File: src/rtl/pc_unit_ras.sv
`timescale 1ns/1ps
// Program-counter unit with a return-address stack: picks the next fetch address from
// reset, trap, redirect, stall, RAS prediction or sequential PC+4, one cycle per edge.
module pc_unit_ras #(
    parameter int unsigned          PC_WIDTH     = 32,
    parameter logic [PC_WIDTH-1:0]  RESET_VECTOR = '0,
    parameter logic [PC_WIDTH-1:0]  TRAP_VECTOR  = PC_WIDTH'(32'h0000_0100),
    parameter int unsigned          RAS_DEPTH    = 4
) (
    input  logic                clk_150_mhz,
    input  logic                pc_rst,
    input  logic                stall,
    input  logic                trap,
    input  logic                redirect_valid,
    input  logic [PC_WIDTH-1:0] redirect_target,
    input  logic                call,
    input  logic                ret,
    output logic [PC_WIDTH-1:0] current_instr,
    output logic [PC_WIDTH-1:0] pc_plus4,
    output logic                misalign,
    output logic                ras_empty,
    output logic                ras_full
);

    localparam int unsigned    PTR_W     = $clog2(RAS_DEPTH);
    localparam logic [PTR_W:0] COUNT_MAX = (PTR_W+1)'(RAS_DEPTH);

    logic [PC_WIDTH-1:0] ras_mem [RAS_DEPTH];
    logic [PTR_W-1:0]    ras_top;
    logic [PTR_W-1:0]    ras_top_inc;
    logic [PTR_W:0]      ras_count;
    logic                redirect_misaligned;
    logic                ras_enable;
    logic                do_pop;
    logic                do_push;

    assign pc_plus4  = current_instr + PC_WIDTH'(4);
    assign ras_empty = (ras_count == '0);
    assign ras_full  = (ras_count == COUNT_MAX);

    // NOTE: every always_comb output is assigned unconditionally, so no latch can be inferred.
    always_comb begin
        redirect_misaligned = redirect_valid && (redirect_target[1:0] != 2'b00);
        ras_enable          = !trap && !redirect_valid && !stall;
        do_pop              = ras_enable && ret && !ras_empty;
        do_push             = ras_enable && call;
        ras_top_inc         = ras_top + PTR_W'(1);
    end

    // NOTE: sequential state uses non-blocking assignments so all registers see pre-edge values.
    always_ff @(posedge clk_150_mhz) begin
        if (pc_rst) begin
            current_instr <= RESET_VECTOR;
            misalign      <= 1'b0;
            ras_top       <= '0;
            ras_count     <= '0;
            // NOTE: the small RAS array is reset so a stray read can never return X.
            for (int i = 0; i < int'(RAS_DEPTH); i++) begin
                ras_mem[i] <= '0;
            end
        end else begin
            misalign <= 1'b0;
            if (trap) begin
                current_instr <= TRAP_VECTOR;
                ras_count     <= '0;
            end else if (redirect_misaligned) begin
                current_instr <= TRAP_VECTOR;
                misalign      <= 1'b1;
            end else if (redirect_valid) begin
                current_instr <= redirect_target;
            end else if (stall) begin
                current_instr <= current_instr;
            end else begin
                current_instr <= do_pop ? ras_mem[ras_top] : pc_plus4;
                if (do_push && do_pop) begin
                    // Pop and push in one cycle: the top slot is simply replaced.
                    ras_mem[ras_top] <= pc_plus4;
                end else if (do_pop) begin
                    ras_top   <= ras_top - PTR_W'(1);
                    ras_count <= ras_count - (PTR_W+1)'(1);
                end else if (do_push) begin
                    ras_mem[ras_top_inc] <= pc_plus4;
                    ras_top              <= ras_top_inc;
                    if (!ras_full) begin
                        ras_count <= ras_count + (PTR_W+1)'(1);
                    end
                end
            end
        end
    end

endmodule
File: config.mk
export PLATFORM = asap7
export DESIGN_NAME = pc_unit_ras
export DESIGN_NICKNAME = d
export VERILOG_FILES = /design/src/rtl/pc_unit_ras.sv
export SDC_FILE = /design/constraint.sdc
export NUM_CORES = 1
export LEC_CHECK = 0
export BUFFER_PORTS_ARGS = -buffer_cell BUFx2_ASAP7_75t_R
export CAP_MARGIN = 20
export CORE_MARGIN = 1
export CORE_UTILIZATION = 54
export CORNER = TC
export CTS_CLUSTER_SIZE = 40
export DETAILED_ROUTE_END_ITERATION = 10
export PLACE_DENSITY = 0.76
export SETUP_SLACK_MARGIN = 10.0
export SLEW_MARGIN = 20
export SYNTH_ARGS = -nofsm -noshare
export SYNTH_HDL_FRONTEND = slang
export SYNTH_SLANG_ARGS = --single-unit
File: constraint.sdc
# times in ps, capacitances in fF
create_clock -name clk_150_mhz -period 305 [get_ports clk_150_mhz]
set_clock_uncertainty 15 [all_clocks]
set_input_delay 61 -clock clk_150_mhz [delete_from_list [all_inputs] [get_ports clk_150_mhz]]
set_output_delay 61 -clock clk_150_mhz [all_outputs]
set_load 5 [all_outputs]
Word-level counts from Yosys, hierarchy flattened
Memory sizes are Yosys's and may differ from the RTL's. A register that Yosys moved wholly into a read port is not among the register bits.
Cells that the tools add are included.
- $add $sub $neg: 5
- multiply operators: 0
- div/mod/pow operators: 0
- magnitude comparators: 0
- eq/ne operators: 4
- shift-type cells: 0
- mux-type cells: 37
- bitwise operators: 5
- reduce and logical (&&, ||, !) cells: 20
- operators with widths (kind ; number):
    $mux W32 ; 5
    $reduce_or A32 Y1 ; 2
    $add A32 B3 Y32 const B ; 1
    $mux W1 ; 21
    $mux W9 ; 2
    $mux W2 ; 6
    $reduce_and A6 Y1 ; 2
    $mux W3 ; 3
    $logic_and A1 B1 Y1 ; 7
    $not A1 Y1 ; 5
    $logic_not A1 Y1 ; 4
    $ne A2 B1 Y1 const B ; 2
    $ne A4 B1 Y1 const B ; 1
    $reduce_bool A2 Y1 ; 2
    $add A3 B1 Y3 const B ; 1
    $eq A3 B3 Y1 const B ; 1
    $logic_not A3 Y1 ; 1
    $reduce_or A3 Y1 ; 1
    $sub A3 B1 Y3 const B ; 1
    $add A2 B1 Y2 const B ; 1
    $reduce_or A2 Y1 ; 1
    $sub A2 B1 Y2 const B ; 1
- register bits after elaboration: 38
- latch bits: 0
- RAM bits: 128
- ROM bits: 0
- input port bits: 39
- output and inout port bits: 67
- word-level logic and storage cells: 77
- memories kept: 1
- memory list (memory ; depth ; bits a word ; read ports ; clocked after memory_dff ; wr ports ; RTL line ; source):
    ras_mem ; 4 ; 32 ; 1 ; 1 ; 4 ; 28 ; logic [PC_WIDTH-1:0] ras_mem [RAS_DEPTH];

Longest topological paths before layout
Gate-level depths: netlist of run 1.
- depth after elaboration: 16
- gate-level depth with buffers: 10

Worst setup path after synthesis of run 1
No wires, ideal clock.
- path type: reg2reg
- start: register current_instr[2]
- end: register current_instr[25]
- setup time: 17.9 ps
- data arrival time: 368.9 ps
- data required time: 272.1 ps
- path slack: -96.9 ps
- cell stages (with the launch flop): 8
- buffers on the path: 1
- cells stage by stage: DFFHQNx1 OR5x1 OR4x2 BUFx6f OR3x1 AOI22x1 OA211x2 OA21x2
- longest elaborated chain between the ends: 4
- ends and longest elaborated chain (element ; RTL line ; source):
    start, declared ; 18 ; output logic [PC_WIDTH-1:0] current_instr,
    start signal, assigned ; 70 ; current_instr <= redirect_target;
    start signal, assigned ; 72 ; current_instr <= current_instr;
    start signal, assigned ; 74 ; current_instr <= do_pop ? ras_mem[ras_top] : pc_plus4;
    $add A32 B3 Y32 ; 37 ; assign pc_plus4 = current_instr + PC_WIDTH'(4);
    via pc_plus4[25] ; 19 ; output logic [PC_WIDTH-1:0] pc_plus4,
    $mux W32 ; 74 ;
    $mux W32 ; 71 ; end else if (stall) begin
    $mux W32 ; 69 ; end else if (redirect_valid) begin
The timed path passes the listed nets, and every way through them passes these cells. The select of a mux whose other input is x is not followed.
A chain may end at the register's enable or synchronous reset.

Final worst setup path of run 1
- start: register current_instr[4]
- end: output port pc_plus4[31]
- longest elaborated chain between the ends: 1
- ends and longest elaborated chain (element ; RTL line):
    $add A32 B3 Y32 ; 37
    end, declared ; 19
Every way passes these cells.

==> results of run 1 <==
==> where the power goes <==
group	total, mW	internal (mW)	switching [mW]
combinational	0.147	0.0675	0.0794
sequential	0.669	0.663	0.00593
clock	0.607	0.340	0.267
==> timing repair <==
action / 4_1_cts / 5_1_grt
setup buffers: 37 / 34
hold buffers: 3 / 12
pin swaps: 61 / 63
setup endpoints to repair: 182 / 207
hold endpoints to repair: 2 / 12
resized for setup: 138 / 68
gates cloned: 5 / 8
==> area by class of cell <==
type / count / area share [%]
Clock inverter: 9 / 0.791
Inverter: 113 / 3.02
Clock buffer: 21 / 2.74
Multi-Input combinational cell: 705 / 43.7
Tap cell: 114 / 1.96
Timing Repair Buffer: 307 / 18.8
Sequential cell: 168 / 28.9
==> cell families after synthesis <==
family,Yosys count
simple gates,313
compound gates,371
buf+inv,203
xor+xnor,20
flops,168
==> cells in the final DEF (no fill, tap or decap), types with 2 or more instances in the layout <==
cell	Yosys	layout
NOR3x1	6	4
NAND2x2	0	9
BUFx24	0	2
DFFHQNx1	168	165
INVx3	0	4
AOI22x1	2	2
OR5x1	7	7
AO21x2	3	6
AOI21x1	7	7
NOR2x2	0	3
NOR3x2	1	3
AND3x1	61	57
AO32x1	20	20
BUFx6f	3	77
BUFx12f	0	9
DFFHQNx2	0	2
OA21x2	75	75
OA211x2	76	76
INVx2	1	7
NOR2x1	21	18
OR3x1	74	72
AO21x1	106	103
OR2x2	9	9
AND2x2	46	21
XNOR2x2	18	18
BUFx10	0	19
INVx6	0	3
INVx1	112	104
OR3x2	0	2
NAND2x1	73	64
OR4x1	12	13
AND2x4	0	25
BUFx3	4	137
BUFx2	83	82
OAI21x1	79	79
AND3x4	0	4
==> per-stage QoR <==
stage                     hold WS [ps]  worst slack, ps
after floorplan                   46.3            -86.8
after global placement            47.3            -51.7
after detailed placement          47.5            -52.5
after CTS                        0.716             -142
after global routing             0.363             -150
final                             3.56             -141
==> per-layer routing <==
| layer | up-vias | share of wire [%] | GRT usage, % |
|---|---|---|---|
| M5 | 2 | 1.8 | 2.33 |
| M1 | 4189 | - | - |
| M4 | 70 | 15 | 3.69 |
| M3 | 895 | 48 | 26.5 |
| M6 | 0 | 0 | 0 |
| M2 | 6055 | 35 | 32.0 |
| M7 | - | 0 | 0 |
==> worst max path at each step <==
| stage | cells after the start | end | from | slack (ps) |
|---|---|---|---|---|
| 2_1_floorplan | 7 | current_instr[25] | current_instr[2] | -87 |
| 6_report | 6 | pc_plus4[31] | current_instr[4] | -141 |
| 3_5_place_dp | 5 | pc_plus4[20] | current_instr[5] | -53 |
| 4_1_cts | 6 | pc_plus4[29] | current_instr[2] | -142 |
| 3_3_place_gp | 5 | pc_plus4[20] | current_instr[5] | -52 |
| 5_1_grt | 6 | pc_plus4[29] | current_instr[4] | -150 |
==> sequential cells by signal (all words and copies together), names as in the netlist, named ones only <==
name and flops:
ras_count 3, current_instr 32, ras_top 2, ras_mem 128
misalign 1
==> worst max-delay path: stages, from the launching register on <==
cell	delay, ps
DFFHQNx1	58
OR5x1	56
BUFx3	25
OR4x1	54
NOR3x1	26
XNOR2x2	43
BUFx6f	21
==> impl_metrics.ini, run 1 <==
[worst_hold_path]
min_path_cells = 3
hold-path-endpoint = current_instr[7]
min_from = redirect_target[7]
hold_path.class = input port to flip-flop

[floorplanning]
row_count = 57
die_x_um = 17.6
start_util_pct = 55.0
fp.dieArea_um2 = 310
die_h_um = 17.6
io_pins = 106
core_um2 = 239

[power_and_ir_drop]
p_total_mw = 1.42
p_per_area_nw_per_um2 = 8390
vdd_drop_max_mv = 4.23
power.leakage_nw = 209

[setup_path]
crit_type = flip-flop to output pin
reg2reg_from = current_instr[4]
worst-r2r-setup-slack_ps = -50
crit_fanout = 4
required_ps = 229
arrival_ps = 370
cp-start-kind = flip-flop
r2r_cells = 8
reg2reg_to = current_instr[18]
end_kind = output pin

[routing]
antenna_left = 0
wl_m4_um = 543
dr_total_vias = 11200
post-route-drc-count = 0
routed_wl_mm = 3.53
drt-m2-wl_mm = 1.23
viasPerCell = 7.80
wl_m3_mm = 1.70
drt_iter0_drc = 276
drt_pre_antenna_iters = 4
wire_per_inst_um = 2.46

[job]
maxCapViolCount = 0

[logic_synthesis]
synth_compound_area_share_pct = 29.8
netlist_top_cells_count = 168 x DFFHQNx1, 112 x INVx1, 106 x AO21x1
yosysTopAreaCell = DFFHQNx1
avgSynthCellArea_um2 = 0.123
synth_cell_types = 33
postSynthCellCount = 1075
post_synth_xor_area_fraction_pct = 2.45
synth_area_um2 = 132
ys_ff_latch = 168
synth.top_cell.area_share_pct = 37.2
syn_nets = 1114
yosysWarningCount = 1
synth-async-reset-ratio_pct = 0
yosys.area_share.simple_pct = 21.7
synth_comb_area_leader = compound AO/OA/AOI/OAI gates
synth.most_common_cell = DFFHQNx1
ys.flop_type = DFFHQNx1
synth_fa_ha_area_share_pct = 0
ys_top_cells_by_area = DFFHQNx1 37%, AO21x1 7.0%, OAI21x1 7.0%, OA211x2 6.7%, OA21x2 5.8%
yosysSeqAreaShare_pct = 37.2

[finish]
multiInputGateArea_um2 = 74.1
regArea_um2 = 49.0
final_nets = 1351
final_area_um2 = 169
n_antenna_cell = 0
drive_above_1_share_pct = 45.7
n_fill_cell = 1126
utilization_pct = 70.8
final_cells = 1437
area_delta_synth_final_pct = 28.7

[clock_tree]
cts.sinks = 168
clk_latency_ps = 85
clk_pin_slew_ps = 18
cts_tree = built
cts-root-buf = BUFx4
htreeDepth = 4
cts_buffer_depth = 2
cts_buffers = 17

[placement]
gp_congestion = 0.587
dp_cells = 1332
io_buffers = 105
hpwlAfterDp_mm = 2.34
dpl_cell_area_um2 = 150

[sta]
fin_ws_ps = -141
relSlewSlack_pct = 44.2
final.min_clock_period_ps = 446
worstMarginPinSlew_ps = 178
finalHoldViolations = 0
fin_crit_sh_pct = 146
rsz0062_at_grt = yes
setup_tns_ps = -7452
slew_violations = 0
max_freq_ghz = 2.24
setup_viol_count_final = 174

[grt]
grt_pass1_wl_mm = 5.14
grt_pass1_vias = 9691
grtUsageTotal_pct = 13.2
grt-ovfl-total = 0
grt_max_degree = 64

[status]
status = complete, but fails checks
violations = setup timing
(Power assumes the default switching activity.)
==> run 2, diff against run 1 <==
--- a/config.mk
+++ b/config.mk
@@ -13,7 +13,6 @@
 export CTS_CLUSTER_SIZE = 40
 export DETAILED_ROUTE_END_ITERATION = 10
 export PLACE_DENSITY = 0.76
-export SETUP_SLACK_MARGIN = 10.0
 export SLEW_MARGIN = 20
 export SYNTH_ARGS = -nofsm -noshare
 export SYNTH_HDL_FRONTEND = slang
==> run 2 against run 1 <==
The flow still finishes with violations (setup timing). Sequential cell count unchanged. Combinational power is essentially flat. Maximum frequency rose by 0.39%. Routed wire length decreased by 1.9%. Global-route usage fell by 0.21 points. Sequential power about the same. Worst hold slack improved by 1.3 ps. Via count decreased by 0.47%. Final area rose by 0.25%. Critical endpoint is now pc_plus4[12].
==> impl_metrics.ini, run 2 (synthesis gave the netlist of run 1 again) <==
[setup_path]
crit_buf_inv = 3
crit_type = flip-flop to output pin
required_ps = 229
arrival_ps = 368
crit_cells = 7
crit_chain = OR5x1, BUFx3, OR4x1, BUFx3, OAI21x1, OA21x2, BUFx6f
cp-start-kind = flip-flop
cpPeakStageDelay_ps = 57
path_common_cell = BUFx3
slowest_stage = OR5x1
cpLargestDelayFamily = simple AND/OR/NAND/NOR gates
end_kind = output pin
crit_fanout = 5
r2r_cells = 9

[finish]
largest_register_ffs = 128
top_register = ras_mem
n_fill_cell = 1077
final_area_um2 = 170
drive_above_1_share_pct = 45.3
final_common_cell = DFFHQNx1
mostFrequentLayoutCells = 165 x DFFHQNx1, 138 x BUFx3, 110 x INVx1, 104 x AO21x1, 87 x BUFx2
utilization_pct = 71.0
area_delta_synth_final_pct = 29.0
final_nets = 1354
reg_top3 = ras_mem (128), current_instr (32), ras_count (3)
final_cells = 1442
n_antenna_cell = 0

[job]
maxCapViolCount = 0

[sta]
fin_crit_sh_pct = 146
slew_violations = 0
relSlewSlack_pct = 53.4
setup_viol_count_final = 168
rsz0062_at_grt = yes
finalHoldViolations = 0
fin_ws_ps = -139
final.min_clock_period_ps = 444
max_freq_ghz = 2.25
worstMarginPinSlew_ps = 149

[floorplanning]
die_h_um = 17.6
io_pins = 106
fp.dieArea_um2 = 310
die_x_um = 17.6
row_count = 57
start_util_pct = 55.0
core_um2 = 239

[routing]
wl_m4_um = 512
viasPerCell = 7.74
routed_wl_mm = 3.47
antenna_left = 0
dr_total_vias = 11200
drt_pre_antenna_iters = 6
post-route-drc-count = 0
top_layer = M5
wire_per_inst_um = 2.40
drt_iter0_drc = 273
drt-m2-wl_mm = 1.25
wl_m3_mm = 1.64

[power_and_ir_drop]
p_clk_share_pct = 44.6
p_int_mw = 1.11
seqPwrFrac_pct = 45.3
vdd_drop_max_mv = 4.54
p_per_area_nw_per_um2 = 8680
sw_frac_of_total_pct = 24.5
power_frac_comb_pct = 10.1
power.leakage_nw = 207
p_sw_mw = 0.362

[clock_tree]
cts_buffer_depth = 2
clk_pin_slew_ps = 18
cts.sinks = 168
htreeDepth = 4
cts_tree = built
cts-root-buf = BUFx4
clk_latency_ps = 86
cts_buffers = 17

[placement]
gp_congestion = 0.590
io_buffers = 105
place_ws_ps = -50.1
dpl_cell_area_um2 = 151
hpwlAfterDp_mm = 2.32
dp_cells = 1343

[worst_hold_path]
hold_path.class = input port to flip-flop
min_path_cells = 3

[status]
violations = setup timing
status = complete, but fails checks

[grt]
grt-ovfl-total = 0
grt_max_degree = 69
grtUsageTotal_pct = 13.0
grt_pass1_wl_mm = 5.08
grt_pass1_vias = 9636
[run 2: final cells by class]
cell class | count | area (um^2) | area share, %
repair buffers | 310 | 31.4 | 18.5
inverters | 113 | 5.03 | 2.96
multi-input cells | 705 | 73.8 | 43.4
clock inverters | 9 | 2.07 | 1.22
flip-flops and latches | 168 | 49.0 | 28.9
clock buffers | 23 | 5.21 | 3.06
well taps | 114 | 3.32 | 1.96
[run 2: worst reg2reg max path, stage delays in order (launching register included)]
cell,delay [ps]
DFFHQNx1,56
OR5x1,57
BUFx3,24
OR4x1,53
BUFx3,30
XNOR2x2,33
BUFx6f,19
AND2x4,22
AND2x4,20
AO21x1,14
[run 2: layer usage]
| layer | GRT usage [%] | vias to the layer above |
|---|---|---|
| M1 | - | 4196 |
| M4 | 3.35 | 76 |
| M5 | 2.29 | 0 |
| M2 | 32.5 | 6041 |
| M6 | 0 | 0 |
| M3 | 25.4 | 845 |
| M7 | 0 | - |
[run 2: what timing repair did]
action                                 CTS  global route
setup endpoints to repair              150           185
pin swaps                               55            43
endpoints found under the hold margin    3            11
resized for setup                      138            39
hold buffers                             4            11
setup buffers                           37            27
gates cloned                             6             3
[run 2: final timing paths]
check | startpoint | endpoint | slack (ps)
hold / removal | redirect_target[25] | current_instr[25] | 5
hold reg to reg | ras_mem[0][1] | ras_mem[0][1] | 48
setup reg to reg | current_instr[5] | ras_mem[3][11] | -51
setup / recovery | current_instr[5] | pc_plus4[12] | -139
[run 2: power by group through the flow]
| stage | Sequential [mW] | Combinational (mW) | Clock (mW) |
|---|---|---|---|
| after floorplan | 0.693 | 0.0836 | 0 |
| after global placement | 0.692 | 0.127 | 0 |
| after detailed placement | 0.692 | 0.127 | 0 |
| after CTS | 0.669 | 0.141 | 0.658 |
| after global routing | 0.668 | 0.153 | 0.678 |
| final | 0.669 | 0.149 | 0.657 |
[run 2: metrics by stage]
| step | power [mW] | TNS [ps] | hold slack, ps |
|---|---|---|---|
| floorplan | 0.777 | -6484 | 46.3 |
| global placement | 0.819 | -3689 | 47.5 |
| detailed placement | 0.819 | -3833 | 47.8 |
| CTS | 1.47 | -6238 | 0.396 |
| global route | 1.50 | -8334 | 0.577 |
| finish | 1.47 | -7341 | 4.83 |
